`config.mk`:
```
export PLATFORM = asap7
export DESIGN_NAME = multicycle_ctrl_flat
export DESIGN_NICKNAME = d
export VERILOG_FILES = /design/src/rtl/multicycle_ctrl_if.sv /design/src/rtl/multicycle_ctrl.sv /design/src/flat_wrapper.sv
export SDC_FILE = /design/constraint.sdc
export NUM_CORES = 1
export LEC_CHECK = 0
export BUFFER_PORTS_ARGS = -buffer_cell BUFx2_ASAP7_75t_R
export CAP_MARGIN = 20
export CORE_UTILIZATION = 49
export CORNER = BC
export DETAILED_ROUTE_END_ITERATION = 10
export HOLD_SLACK_MARGIN = 6.0
export PLACE_DENSITY_LB_ADDON = 0.3
export SKIP_CTS_REPAIR_TIMING = 1
export SYNTH_ARGS = -nofsm -noshare
export SYNTH_HDL_FRONTEND = slang
export SYNTH_SLANG_ARGS = --single-unit
```
`constraint.sdc`:
```
# times in ps, capacitances in fF
create_clock -name clk -period 200 [get_ports clk]
set_input_delay 20 -clock clk [delete_from_list [all_inputs] [get_ports clk]]
set_output_delay 20 -clock clk [all_outputs]
set_load 1 [all_outputs]
```
`src/rtl/multicycle_ctrl_if.sv`:
```
// Control bundle between the multicycle sequencer and the RV32I datapath.
// Memory handshake: the sequencer holds mem_req high, and keeps AdrSrc and
// MemWrite stable, until mem_ready is seen high in the same cycle. That cycle
// completes the transfer. A cycle with mem_req=1 and mem_ready=0 is a stall.
interface multicycle_ctrl_if;
  logic [6:0] op;
  logic [2:0] funct3;
  logic       funct7_5;
  logic       zero;
  logic       mem_ready;
  logic       mem_req;
  logic       MemWrite;
  logic       AdrSrc;
  logic       IRWrite;
  logic       PCWrite;
  logic       RegWrite;
  logic [1:0] ResultSrc;
  logic [1:0] ALUSrcA;
  logic [1:0] ALUSrcB;
  logic [3:0] ALUControl;
  logic [2:0] ImmSrc;
  logic       illegal;
  logic       retire;
  logic [3:0] state;

  // Sequencer side.
  modport master (
    input  op, funct3, funct7_5, zero, mem_ready,
    output mem_req, MemWrite, AdrSrc, IRWrite, PCWrite, RegWrite,
           ResultSrc, ALUSrcA, ALUSrcB, ALUControl, ImmSrc,
           illegal, retire, state
  );

  // Datapath side.
  modport slave (
    output op, funct3, funct7_5, zero, mem_ready,
    input  mem_req, MemWrite, AdrSrc, IRWrite, PCWrite, RegWrite,
           ResultSrc, ALUSrcA, ALUSrcB, ALUControl, ImmSrc,
           illegal, retire, state
  );
endinterface

```
`src/rtl/multicycle_ctrl.sv`:
```
// Moore-style multicycle sequencer for RV32I: fetch, decode, execute,
// memory and writeback over a shared ALU, register file and memory.
module multicycle_ctrl (
  input  logic              clk,
  input  logic              rst_n,
  multicycle_ctrl_if.master bus
);
  typedef enum logic [3:0] {
    S_FETCH    = 4'd0,
    S_DECODE   = 4'd1,
    S_MEMADR   = 4'd2,
    S_MEMREAD  = 4'd3,
    S_MEMWB    = 4'd4,
    S_MEMWRITE = 4'd5,
    S_EXECUTER = 4'd6,
    S_EXECUTEI = 4'd7,
    S_ALUWB    = 4'd8,
    S_BRANCH   = 4'd9,
    S_JAL      = 4'd10,
    S_LUI      = 4'd11
  } state_t;

  localparam logic [6:0] OP_LW  = 7'b0000011;
  localparam logic [6:0] OP_SW  = 7'b0100011;
  localparam logic [6:0] OP_R   = 7'b0110011;
  localparam logic [6:0] OP_I   = 7'b0010011;
  localparam logic [6:0] OP_BR  = 7'b1100011;
  localparam logic [6:0] OP_JAL = 7'b1101111;
  localparam logic [6:0] OP_LUI = 7'b0110111;

  localparam logic [3:0] ALU_ADD  = 4'b0000;
  localparam logic [3:0] ALU_SUB  = 4'b0001;
  localparam logic [3:0] ALU_AND  = 4'b0010;
  localparam logic [3:0] ALU_OR   = 4'b0011;
  localparam logic [3:0] ALU_XOR  = 4'b0100;
  localparam logic [3:0] ALU_SLT  = 4'b0101;
  localparam logic [3:0] ALU_SLL  = 4'b0110;
  localparam logic [3:0] ALU_SRL  = 4'b0111;
  localparam logic [3:0] ALU_SRA  = 4'b1000;
  localparam logic [3:0] ALU_SLTU = 4'b1001;

  state_t state_q, state_d;

  logic       mem_req_c, mem_write_c, adr_src_c, ir_write_c, pc_write_c;
  logic       reg_write_c, illegal_c, retire_c;
  logic [1:0] result_src_c, src_a_c, src_b_c;
  logic [3:0] alu_ctl_c;
  logic [2:0] imm_src_c;

  // funct3 -> ALU operation; funct7_5 selects sub only for R-type, sra for both.
  function automatic logic [3:0] alu_dec(input logic [2:0] f3, input logic f75,
                                         input logic is_r);
    case (f3)
      3'b000:  alu_dec = (is_r && f75) ? ALU_SUB : ALU_ADD;
      3'b001:  alu_dec = ALU_SLL;
      3'b010:  alu_dec = ALU_SLT;
      3'b011:  alu_dec = ALU_SLTU;
      3'b100:  alu_dec = ALU_XOR;
      3'b101:  alu_dec = f75 ? ALU_SRA : ALU_SRL;
      3'b110:  alu_dec = ALU_OR;
      default: alu_dec = ALU_AND;
    endcase
  endfunction

  // State register; reset returns to FETCH asynchronously.
  always_ff @(posedge clk or negedge rst_n) begin
    if (!rst_n) state_q <= S_FETCH;
    else        state_q <= state_d;
  end

  // Immediate format follows the opcode in every state.
  always_comb begin
    imm_src_c = 3'b000;
    case (bus.op)
      OP_SW:   imm_src_c = 3'b001;
      OP_BR:   imm_src_c = 3'b010;
      OP_JAL:  imm_src_c = 3'b011;
      OP_LUI:  imm_src_c = 3'b100;
      default: imm_src_c = 3'b000;
    endcase
  end

  // Next-state and datapath controls for the current state.
  always_comb begin
    state_d      = S_FETCH;
    mem_req_c    = 1'b0;
    mem_write_c  = 1'b0;
    adr_src_c    = 1'b0;
    ir_write_c   = 1'b0;
    pc_write_c   = 1'b0;
    reg_write_c  = 1'b0;
    illegal_c    = 1'b0;
    retire_c     = 1'b0;
    result_src_c = 2'b00;
    src_a_c      = 2'b00;
    src_b_c      = 2'b00;
    alu_ctl_c    = ALU_ADD;
    case (state_q)
      S_FETCH: begin
        mem_req_c    = 1'b1;
        src_b_c      = 2'b10;
        result_src_c = 2'b10;
        ir_write_c   = bus.mem_ready;
        pc_write_c   = bus.mem_ready;
        state_d      = bus.mem_ready ? S_DECODE : S_FETCH;
      end
      S_DECODE: begin
        src_a_c = 2'b01;
        src_b_c = 2'b01;
        case (bus.op)
          OP_LW, OP_SW: state_d = S_MEMADR;
          OP_R:         state_d = S_EXECUTER;
          OP_I:         state_d = S_EXECUTEI;
          OP_JAL:       state_d = S_JAL;
          OP_LUI:       state_d = S_LUI;
          OP_BR: begin
            if (bus.funct3 == 3'b000 || bus.funct3 == 3'b001) state_d = S_BRANCH;
            else illegal_c = 1'b1;
          end
          default:      illegal_c = 1'b1;
        endcase
      end
      S_MEMADR: begin
        src_a_c = 2'b10;
        src_b_c = 2'b01;
        state_d = (bus.op == OP_SW) ? S_MEMWRITE : S_MEMREAD;
      end
      S_MEMREAD: begin
        mem_req_c = 1'b1;
        adr_src_c = 1'b1;
        state_d   = bus.mem_ready ? S_MEMWB : S_MEMREAD;
      end
      S_MEMWB: begin
        result_src_c = 2'b01;
        reg_write_c  = 1'b1;
        retire_c     = 1'b1;
      end
      S_MEMWRITE: begin
        mem_req_c   = 1'b1;
        mem_write_c = 1'b1;
        adr_src_c   = 1'b1;
        retire_c    = bus.mem_ready;
        state_d     = bus.mem_ready ? S_FETCH : S_MEMWRITE;
      end
      S_EXECUTER: begin
        src_a_c   = 2'b10;
        alu_ctl_c = alu_dec(bus.funct3, bus.funct7_5, 1'b1);
        state_d   = S_ALUWB;
      end
      S_EXECUTEI: begin
        src_a_c   = 2'b10;
        src_b_c   = 2'b01;
        alu_ctl_c = alu_dec(bus.funct3, bus.funct7_5, 1'b0);
        state_d   = S_ALUWB;
      end
      S_ALUWB: begin
        reg_write_c = 1'b1;
        retire_c    = 1'b1;
      end
      S_BRANCH: begin
        src_a_c    = 2'b10;
        alu_ctl_c  = ALU_SUB;
        pc_write_c = (bus.funct3 == 3'b000) ? bus.zero : ~bus.zero;
        retire_c   = 1'b1;
      end
      S_JAL: begin
        src_a_c    = 2'b01;
        src_b_c    = 2'b10;
        pc_write_c = 1'b1;
        state_d    = S_ALUWB;
      end
      S_LUI: begin
        src_a_c = 2'b11;
        src_b_c = 2'b01;
        state_d = S_ALUWB;
      end
      default: state_d = S_FETCH;
    endcase
  end

  // Enables and pulses are held off for as long as reset is asserted.
  assign bus.mem_req    = mem_req_c   & rst_n;
  assign bus.MemWrite   = mem_write_c & rst_n;
  assign bus.IRWrite    = ir_write_c  & rst_n;
  assign bus.PCWrite    = pc_write_c  & rst_n;
  assign bus.RegWrite   = reg_write_c & rst_n;
  assign bus.illegal    = illegal_c   & rst_n;
  assign bus.retire     = retire_c    & rst_n;
  assign bus.AdrSrc     = adr_src_c;
  assign bus.ResultSrc  = result_src_c;
  assign bus.ALUSrcA    = src_a_c;
  assign bus.ALUSrcB    = src_b_c;
  assign bus.ALUControl = alu_ctl_c;
  assign bus.ImmSrc     = imm_src_c;
  assign bus.state      = state_q;
endmodule
```
`src/flat_wrapper.sv`:
```
// flat-port wrapper written by rule: the top's interface ports become plain ports
module multicycle_ctrl_flat 
  (clk, rst_n, bus_op, bus_funct3, bus_funct7_5, bus_zero, bus_mem_ready, bus_mem_req, bus_MemWrite, bus_AdrSrc, bus_IRWrite, bus_PCWrite, bus_RegWrite, bus_ResultSrc, bus_ALUSrcA, bus_ALUSrcB, bus_ALUControl, bus_ImmSrc, bus_illegal, bus_retire, bus_state);
  multicycle_ctrl_if bus_i ();
  input  logic clk;
  input  logic rst_n;
  input wire logic [$bits(bus_i.op)-1:0] bus_op;
  input wire logic [$bits(bus_i.funct3)-1:0] bus_funct3;
  input wire logic [$bits(bus_i.funct7_5)-1:0] bus_funct7_5;
  input wire logic [$bits(bus_i.zero)-1:0] bus_zero;
  input wire logic [$bits(bus_i.mem_ready)-1:0] bus_mem_ready;
  output wire logic [$bits(bus_i.mem_req)-1:0] bus_mem_req;
  output wire logic [$bits(bus_i.MemWrite)-1:0] bus_MemWrite;
  output wire logic [$bits(bus_i.AdrSrc)-1:0] bus_AdrSrc;
  output wire logic [$bits(bus_i.IRWrite)-1:0] bus_IRWrite;
  output wire logic [$bits(bus_i.PCWrite)-1:0] bus_PCWrite;
  output wire logic [$bits(bus_i.RegWrite)-1:0] bus_RegWrite;
  output wire logic [$bits(bus_i.ResultSrc)-1:0] bus_ResultSrc;
  output wire logic [$bits(bus_i.ALUSrcA)-1:0] bus_ALUSrcA;
  output wire logic [$bits(bus_i.ALUSrcB)-1:0] bus_ALUSrcB;
  output wire logic [$bits(bus_i.ALUControl)-1:0] bus_ALUControl;
  output wire logic [$bits(bus_i.ImmSrc)-1:0] bus_ImmSrc;
  output wire logic [$bits(bus_i.illegal)-1:0] bus_illegal;
  output wire logic [$bits(bus_i.retire)-1:0] bus_retire;
  output wire logic [$bits(bus_i.state)-1:0] bus_state;
  assign bus_i.op = bus_op;
  assign bus_i.funct3 = bus_funct3;
  assign bus_i.funct7_5 = bus_funct7_5;
  assign bus_i.zero = bus_zero;
  assign bus_i.mem_ready = bus_mem_ready;
  assign bus_mem_req = bus_i.mem_req;
  assign bus_MemWrite = bus_i.MemWrite;
  assign bus_AdrSrc = bus_i.AdrSrc;
  assign bus_IRWrite = bus_i.IRWrite;
  assign bus_PCWrite = bus_i.PCWrite;
  assign bus_RegWrite = bus_i.RegWrite;
  assign bus_ResultSrc = bus_i.ResultSrc;
  assign bus_ALUSrcA = bus_i.ALUSrcA;
  assign bus_ALUSrcB = bus_i.ALUSrcB;
  assign bus_ALUControl = bus_i.ALUControl;
  assign bus_ImmSrc = bus_i.ImmSrc;
  assign bus_illegal = bus_i.illegal;
  assign bus_retire = bus_i.retire;
  assign bus_state = bus_i.state;
  multicycle_ctrl u_core (.clk(clk), .rst_n(rst_n), .bus(bus_i));
endmodule
```
==> metrics.txt, run 1 <==
CP required=180 ps; Max transition margin=0.885; DIE WIDTH=roughly 7.0 µm; endpoint type of the worst setup path=output port; Post-Place Setup Slack=about 22 ps; footprint of the multi-input gates=9.21 µm²; Hold WC Path Type=in2async; largest net degree at the start of global routing=15; CP Cell Sequence=INVx3, AND2x4, AND4x2, AO221x1, BUFx2; post-DP HPWL=between 200 and 250 µm; count of final setup violators=0; top cells by count, synth=AND3x1 (12), INVx1 (11), AO21x1 (9); max incr delay on CP=~52 ps; antenna cell count=0; Final Max Tran Viols=0; DRT Pass-1 Iters=3; vias after detailed routing=around 1,200; Synth-to-Final Area Change=39.4%; Finished Cell Area=16.8 µm²; Core Box Area=about 24 µm²; CP top delay family=flip-flops; Crit Path Class=reg2out; GRT overflow=0; gpl congestion=approximately 0.5; Iteration-0 DRC Markers=4; post-synth top area share=0.126; PortBufs=39; WL/cell=1.44 µm; max cap viols=0; Pleak=11.6 nW; setup TNS=0 ps; R2R depth=5; CTS tree=built; CTS Buf Count=3; vias in the first global route=around 1,200; worst slew pin tran=about 37 ps; maximum VDD drop=8580 µV; share of layout cells above drive strength 1=0.539; post-synthesis sequential area ratio=0.126; Reg2Reg Launch Point=u_core.bus.state[1]; drt total wl=290 µm; crit path launch type=flip-flop; Tot GR Track Use=0.0725; worst skew pair latency=between 20 and 30 ps; Final WS setup=between 5 and 6 ps; clk buf depth=2; clock-pin slew on the worst setup and hold paths=7 ps; FILL cells=about 150; synthesized flop and latch total=4; via-per-instance ratio=~6; Period Utilization, post-route=0.974; die height=between 6 and 7 µm; register area=roughly 1.5 µm²; Post-synth ARST share=1.00; yosys warns=1; Top FF cell, synth=DFFASRHQNx1; final non-filler cell total=around 200; cell area after synthesis=12.1 µm²; dpl cell area=around 16 µm²; post-synth cell types=33; Final Hold Vio Count=0; Max Clock Freq=~5100 MHz; Total Power=between 0.2 and 0.3 mW; H-tree depth=1; Net count, final=about 180; Reg2Reg Setup Slack=between 40 and 50 ps; Levels on crit path=5; Num Clock Sinks=4; number of routed nets with antenna violations=0; post-synth top area cell=DFFASRHQNx1; mean area per synthesized cell=approximately 0.10 µm²; clk_skew=approximately 1.1 ps; Initial Utilization=0.505; unrepaired setup endpoints after global routing=false; Pwr Density=16,800 nW/µm²; Bufs and invs on worst path=2; crit path time final=around 190 ps; status=complete, no violations; count leader, synth=AND3x1; cells after synthesis=between 100 and 150; CP max stage cell=DFFASRHQNx1; num ports=40; site row count=18; critical-path maximum fanout=8; Crit Reg-Reg Endpoint=u_core.bus.state[2]; synth top area cells=DFFASRHQNx1 (13%), AND3x1 (8.7%), OA211x2 (7.7%), AO21x1 (6.5%), AND4x1 (5.1%); first-pass GRT wire length=around 480 µm; placed cells=191; total die area=48.5 µm²; Data arrival, critical path=about 170 ps; Largest register FFs=4; DRC violations left=0; root buffer cell=BUFx2
## tightest hold or removal path: stages
cell	delay, ps
BUFx2	10
BUFx2	11
BUFx2	21
## metrics by stage
| step | hold WS [ps] | util |
|---|---|---|
| floorplan | 3.10 | - |
| global placement | 25.2 | 0.667 |
| detailed placement | 25.1 | 0.667 |
| CTS | -5.35 | 0.676 |
| global route | 17.3 | 0.705 |
| finish | 17.2 | 0.705 |
## layout make-up
cell class,count,share of cell area
inverter,14,0.0407
multi-input combinational,89,0.548
sequential,4,0.0901
clock buffer,3,0.0130
timing repair buffer,51,0.236
tie,4,0.0104
tap,36,0.0624
## worst max-delay path by stage
stage	start	slack, ps	endpoint
after detailed placement	u_core.bus.state[2]	22	bus_mem_req
after CTS	u_core.bus.state[2]	-5	bus_mem_req
after global placement	u_core.bus.state[2]	25	bus_mem_req
final	u_core.bus.state[0]	5	bus_retire
after global routing	u_core.bus.state[0]	1	bus_retire
after floorplan	u_core.bus.state[1]	36	bus_PCWrite
## cells by family after synthesis
kind of cell              share of synthesized area
DFF                                           0.126
xor gates and xnor gates                     0.0676
AOI/OAI and AO/OA                             0.260
and+or+nand+nor                               0.436
buffers and inverters                         0.107
other                                       0.00362
## layout by cell type, fill, tap and decap left out, drive strengths merged
cell type and instances:
AND2 7, AND3 12, AND4 7, AO21 10, AO221 1, AO32 1
AOI21 2, AOI22 1, BUF 54, DFFASRHQN 4, INV 14, NAND2 7
NOR2 6, OA21 4, OA211 8, OAI21 1, OAI22 1, OR2 5
OR3 4, OR4 3, OR5 4, TIEHI 4, XNOR2 1, XOR2 4
## report_power, final
part,internal (mW),switching (mW)
Sequential,0.0284,0.00488
Combinational,0.118,0.100
Clock,0.0197,0.0116
## routing by layer
metal  track usage  up-vias  wire length, µm  share of wire
M6               0        0                0              0
M5          0.0278        0               15          0.052
M1               -      509                -              -
M7               0        -                0              0
M3           0.146       75              138           0.48
M4          0.0272       13               24          0.083
M2           0.153      612              111           0.38
Power figures use the tool's default switching activity.
==> inputs of run 2 (changes only) <==
Settings changed: REMOVE_ABC_BUFFERS set to 1.
==> run 2 against run 1 <==
Effect of this change: non-clock buffer count is 2 lower; hold slack lost 10 ps; critical path depth did not move; clock-buffer cell count unchanged; combinational power rose by 2%; setup slack improved by 1.2 ps; sequential power shrank 7.5%.
==> metrics.txt, run 2 (synthesis results as in run 1) <==
status=complete, no violations; switching part of the total=0.410 (-0.00249); Synth-to-Final Area Change=38.6%; total die area=48.5 µm² (unchanged); H-tree depth=1 (unchanged); crit path time final=194 ps (-1.16 ps); count of final setup violators=0 (unchanged); gpl congestion=0.489 (-3.7%); Bufs and invs on worst path=3 (+1); crit path launch type=flip-flop; Core Box Area=23.9 µm² (unchanged); clock-pin slew on the worst setup and hold paths=7 ps (about the same); first-pass GRT wire length=458 µm (-4.0%); via-per-instance ratio=6.11 (+1.5%); Max Clock Freq=5170 MHz (+0.60%); CP top delay family=buffers and inverters; P_int=0.168 mW (+1.2%); WL M2=100 µm (-9.9%); Final Max Tran Viols=0 (unchanged); Data arrival, critical path=174 ps (about the same); Max transition margin=0.899 (+0.0142); vias in the first global route=1,151 (-1.1%); Period Utilization, post-route=0.968 (-0.00580); Pleak=11.6 nW (about the same); num ports=40 (unchanged); net switching power figure=0.117 mW (+0.16%); CP max stage cell=DFFASRHQNx1; DRC violations left=0 (unchanged); dpl cell area=16.0 µm² (+0.37%); critical-path maximum fanout=14 (+6); drt total wl=277 µm (-4.5%); WL/cell=1.39 µm (-3.5%); max cap viols=0 (unchanged); GRT overflow=0 (unchanged); setup TNS=0 ps (unchanged); maximum VDD drop=8240 µV (-4.0%); number of routed nets with antenna violations=0 (unchanged); die height=6.96 µm (unchanged); Final Util=0.701 (-0.00366); site row count=18 (unchanged); Pwr Density=17,000 nW/µm² (+1.3%); antenna cell count=0 (unchanged); clk_skew=0.858 ps (-0.267 ps); Comb pwr share=0.783 (+0.012); share of layout cells above drive strength 1=0.534 (-0.00565); CTS tree=built; sequential share of power=0.108 (-0.010); WL M3=138 µm (unchanged); Iteration-0 DRC Markers=47 (+43); largest net degree at the start of global routing=15 (unchanged); most frequent cells in the layout=BUFx2 (43), AND3x1 (12), INVx1 (11); CTS Buf Count=3 (unchanged); M4 Wirelength=25 µm (+4.2%); worst skew pair latency=25 ps (about the same); Crit Path Class=reg2out; CP required=180 ps (about the same); Final Hold Vio Count=0 (unchanged); Total Power=0.285 mW (+0.77%); Tot GR Track Use=0.0696 (-0.00292); Net count, final=180 (-1.1%); max incr delay on CP=37 ps (-15 ps); clk buf depth=2 (unchanged); DRT Pass-1 Iters=2 (-1); PortBufs=39 (unchanged); commonest non-fill, non-tap cell in the layout=BUFx2; endpoint type of the worst setup path=output port; Num Clock Sinks=4 (unchanged); post-DP HPWL=235 µm (-1.6%); vias after detailed routing=1,215 (+0.50%); worst slew pin tran=32.4 ps (-4.53 ps); DIE WIDTH=6.96 µm (unchanged); CP Cell Sequence=BUFx3, INVx2, AND3x1, OA211x2, BUFx2; WHS=7.15 ps (-10.0 ps); Hold WC Path Type=in2async; Largest register FFs=4 (unchanged); root buffer cell=BUFx2; Finished Cell Area=16.7 µm² (-0.52%); Initial Utilization=0.505 (unchanged); clock share of power=0.109 (-0.002); unrepaired setup endpoints after global routing=false
run 2: power groups by stage:
stage,combinational [mW],clock (mW),sequential [mW]
6_report,0.223,0.0310,0.0308
5_1_grt,0.232,0.0338,0.0310
4_1_cts,0.207,0.0311,0.0375
3_5_place_dp,0.206,0,0.0378
3_3_place_gp,0.205,0,0.0376
2_1_floorplan,0.127,0,0.0495
run 2: routing by layer:
metal,vias up,part of all wire,track usage
M2,627,0.36,0.136
M5,0,0.047,0.0330
M4,15,0.090,0.0255
M1,505,-,-
M6,0,0,0
M7,-,0,0
M3,68,0.50,0.145
run 2: per-stage QoR:
| stage | std cells | setup slack [ps] |
|---|---|---|
| 6_report | 199 | 6.39 |
| 5_1_grt | 199 | 2.39 |
| 4_1_cts | 194 | -3.75 |
| 3_5_place_dp | 191 | 23.3 |
| 3_3_place_gp | 191 | 25.6 |
| 2_1_floorplan | 111 | 29.3 |
run 2: final timing paths:
| path | slack [ps] | cells after the start | startpoint | to |
|---|---|---|---|---|
| max | 6 | 5 | u_core.bus.state[1] | bus_ALUControl[2] |
| min | 7 | 2 | rst_n | u_core.bus.state[0] |
| max reg2reg | 48 | 5 | u_core.bus.state[1] | u_core.bus.state[2] |
| min reg2reg | 63 | 3 | u_core.bus.state[2] | u_core.bus.state[0] |
| max in group asynchronous | 183 | 2 | rst_n | u_core.bus.state[2] |
| min in group clk | 27 | 4 | bus_mem_ready | u_core.bus.state[0] |
run 2: final cells by class:
class / count / area, µm²
clock buffers: 3 / 0.219
fillers: 165 / 7.14
inverters: 14 / 0.685
multi-input cells: 89 / 9.21
flip-flops and latches: 4 / 1.52
well taps: 36 / 1.05
tie cells: 4 / 0.175
repair buffers: 49 / 3.88
==> inputs of run 3 (changes only) <==
Settings changed: CORE_UTILIZATION 49 to 53.
Clock period 200 ps to 230 ps, I/O delays scaled along.
==> run 3 against run 2 <==
Effect of this change: combinational power is 20% lower; final cell count fell by 3.5%; clock-buffer cell count unchanged; design area shrank 4.0%; die area is 5.4% lower; critical endpoint is now bus_retire; largest cell class unchanged; highest routed layer unchanged.
==> metrics.txt, run 3 (synthesis results as in run 1) <==
Num Clock Sinks=4 (unchanged); Initial Utilization=0.560 (+0.0543); antenna cell count=0 (unchanged); Period Utilization, post-route=0.913; crit path launch type=flip-flop; root buffer cell=BUFx2; CP Cell Sequence=INVx3, AND2x4, AND4x2, AO221x1, BUFx2; critical-path maximum fanout=9 (-5); Crit Path Class=reg2out; WL M2=92 µm (-8.0%); M4 Wirelength=37 µm (+48%); vias in the first global route=1,146 (-0.43%); Final WS setup=20.0 ps (+13.6 ps); num ports=40 (unchanged); clock-pin slew on the worst setup and hold paths=7 ps (about the same); Tot GR Track Use=0.0813 (+0.0117); Core Box Area=21.6 µm² (-9.7%); die height=6.77 µm (-2.7%); CTS Buf Count=3 (unchanged); commonest non-fill, non-tap cell in the layout=BUFx2; post-DP HPWL=237 µm (+0.94%); max incr delay on CP=63 ps (+25 ps); M2 usage=0.161 (+0.0254); Reg2Reg Launch Point=u_core.bus.state[2]; H-tree depth=1 (unchanged); Pleak=10.6 nW (-8.8%); Synth-to-Final Area Change=33.1%; Pwr Density=14,800 nW/µm² (-13%); GRT busiest layer=M3; Post-Place Setup Slack=48.2 ps (+24.9 ps); unrepaired setup endpoints after global routing=false; vias after detailed routing=1,226 (+0.91%); number of routed nets with antenna violations=0 (unchanged); PortBufs=39 (unchanged); total die area=45.9 µm² (-5.4%); Hold WC Path Type=in2async; endpoint type of the worst setup path=output port; most frequent cells in the layout=BUFx2 (43), AND3x1 (12), INVx1 (11); Data arrival, critical path=187 ps (+13 ps); Final Hold Vio Count=0 (unchanged); count of final setup violators=0 (unchanged); WL M3=134 µm (-2.9%); status=complete, no violations; worst slew pin tran=61.2 ps (+28.7 ps); Iteration-0 DRC Markers=38 (-19%); Net count, final=175 (-2.8%); largest net degree at the start of global routing=15 (unchanged); Max Clock Freq=around 4800 MHz; CTS tree=built; worst skew pair latency=25 ps (about the same); WL/cell=1.46 µm (+5.1%); maximum VDD drop=5190 µV (-37%); gpl congestion=0.506 (+3.4%); drt total wl=281 µm (+1.4%); setup TNS=0 ps (unchanged); Final Max Tran Viols=0 (unchanged); GRT overflow=0 (unchanged); M4 Usage GRT=0.0289 (+0.00336); share of layout cells above drive strength 1=0.519 (-0.0148); clk_skew=0.871 ps (+0.0129 ps); DRT Pass-1 Iters=3 (+1); via-per-instance ratio=6.39 (+4.6%); max cap viols=0 (unchanged); site row count=17 (-1); Worst Setup SP=u_core.bus.state[0]; CP required=207 ps (+27 ps); clk buf depth=2 (unchanged); M3 Use GR=0.165 (+0.0199); DRC violations left=0 (unchanged); Largest register FFs=4 (unchanged); first-pass GRT wire length=481 µm (+5.0%); CP max stage cell=DFFASRHQNx1; Max transition margin=0.809 (-0.0898); DIE WIDTH=6.77 µm (-2.7%); crit path time final=roughly 210 ps
==> run 3: cell types whose count changed in the layout (fill, tap and decap cells not counted), sizes merged <==
cell,previous run,this run
BUF,52,47
==> run 3: final timing paths <==
path | cells past startpoint | to | slack [ps]
worst max register to register | 5 | u_core.bus.state[2] | 66
min in group clk | 4 | u_core.bus.state[0] | 30
worst min register to register | 2 | u_core.bus.state[0] | 72
worst max-delay path | 5 | bus_retire | 20
worst min-delay path | 2 | u_core.bus.state[0] | 9
max in group asynchronous | 2 | u_core.bus.state[2] | 210
==> run 3: report_power, final <==
part | switching [mW] | internal (mW)
sequential | 0.00874 | 0.0247
combinational | 0.0808 | 0.0972
clock | 0.00996 | 0.0171
total | 0.0995 | 0.139
==> run 3: per-stage QoR <==
step | hold slack [ps] | instance area, µm² | utilization | cells | power [mW]
4_1_cts | -2.53 | 16.0 | 0.742 | 191 | 0.240
5_1_grt | 8.59 | 16.1 | 0.745 | 192 | 0.250
3_3_place_gp | 28.2 | 15.8 | 0.732 | 188 | 0.210
2_1_floorplan | 6.10 | 11.6 | - | 111 | 0.154
6_report | 9.29 | 16.1 | 0.745 | 192 | 0.239
3_5_place_dp | 28.2 | 15.8 | 0.732 | 188 | 0.212
==> run 3: final cells by class <==
type / instances / area [µm²]
multi-input cells: 89 / 9.21
fillers: 137 / 5.50
repair buffers: 44 / 3.27
flip-flops and latches: 4 / 1.52
well taps: 34 / 0.991
inverters: 14 / 0.685
clock buffers: 3 / 0.219
tie cells: 4 / 0.175
==> run 3: worst max-delay path: cells and delay by family, from the launching register on <==
family | cells | cell delay, ps
compound gates | 1 | 18
flops | 1 | 63
buf+inv | 2 | 33
simple gates | 2 | 46
==> run 3: per-layer routing <==
| metal | vias to the layer above | share of wire |
|---|---|---|
| M7 | - | 0 |
| M6 | 0 | 0 |
| M5 | 0 | 0.060 |
| M4 | 18 | 0.13 |
| M3 | 85 | 0.48 |
| M2 | 629 | 0.33 |
| M1 | 494 | - |
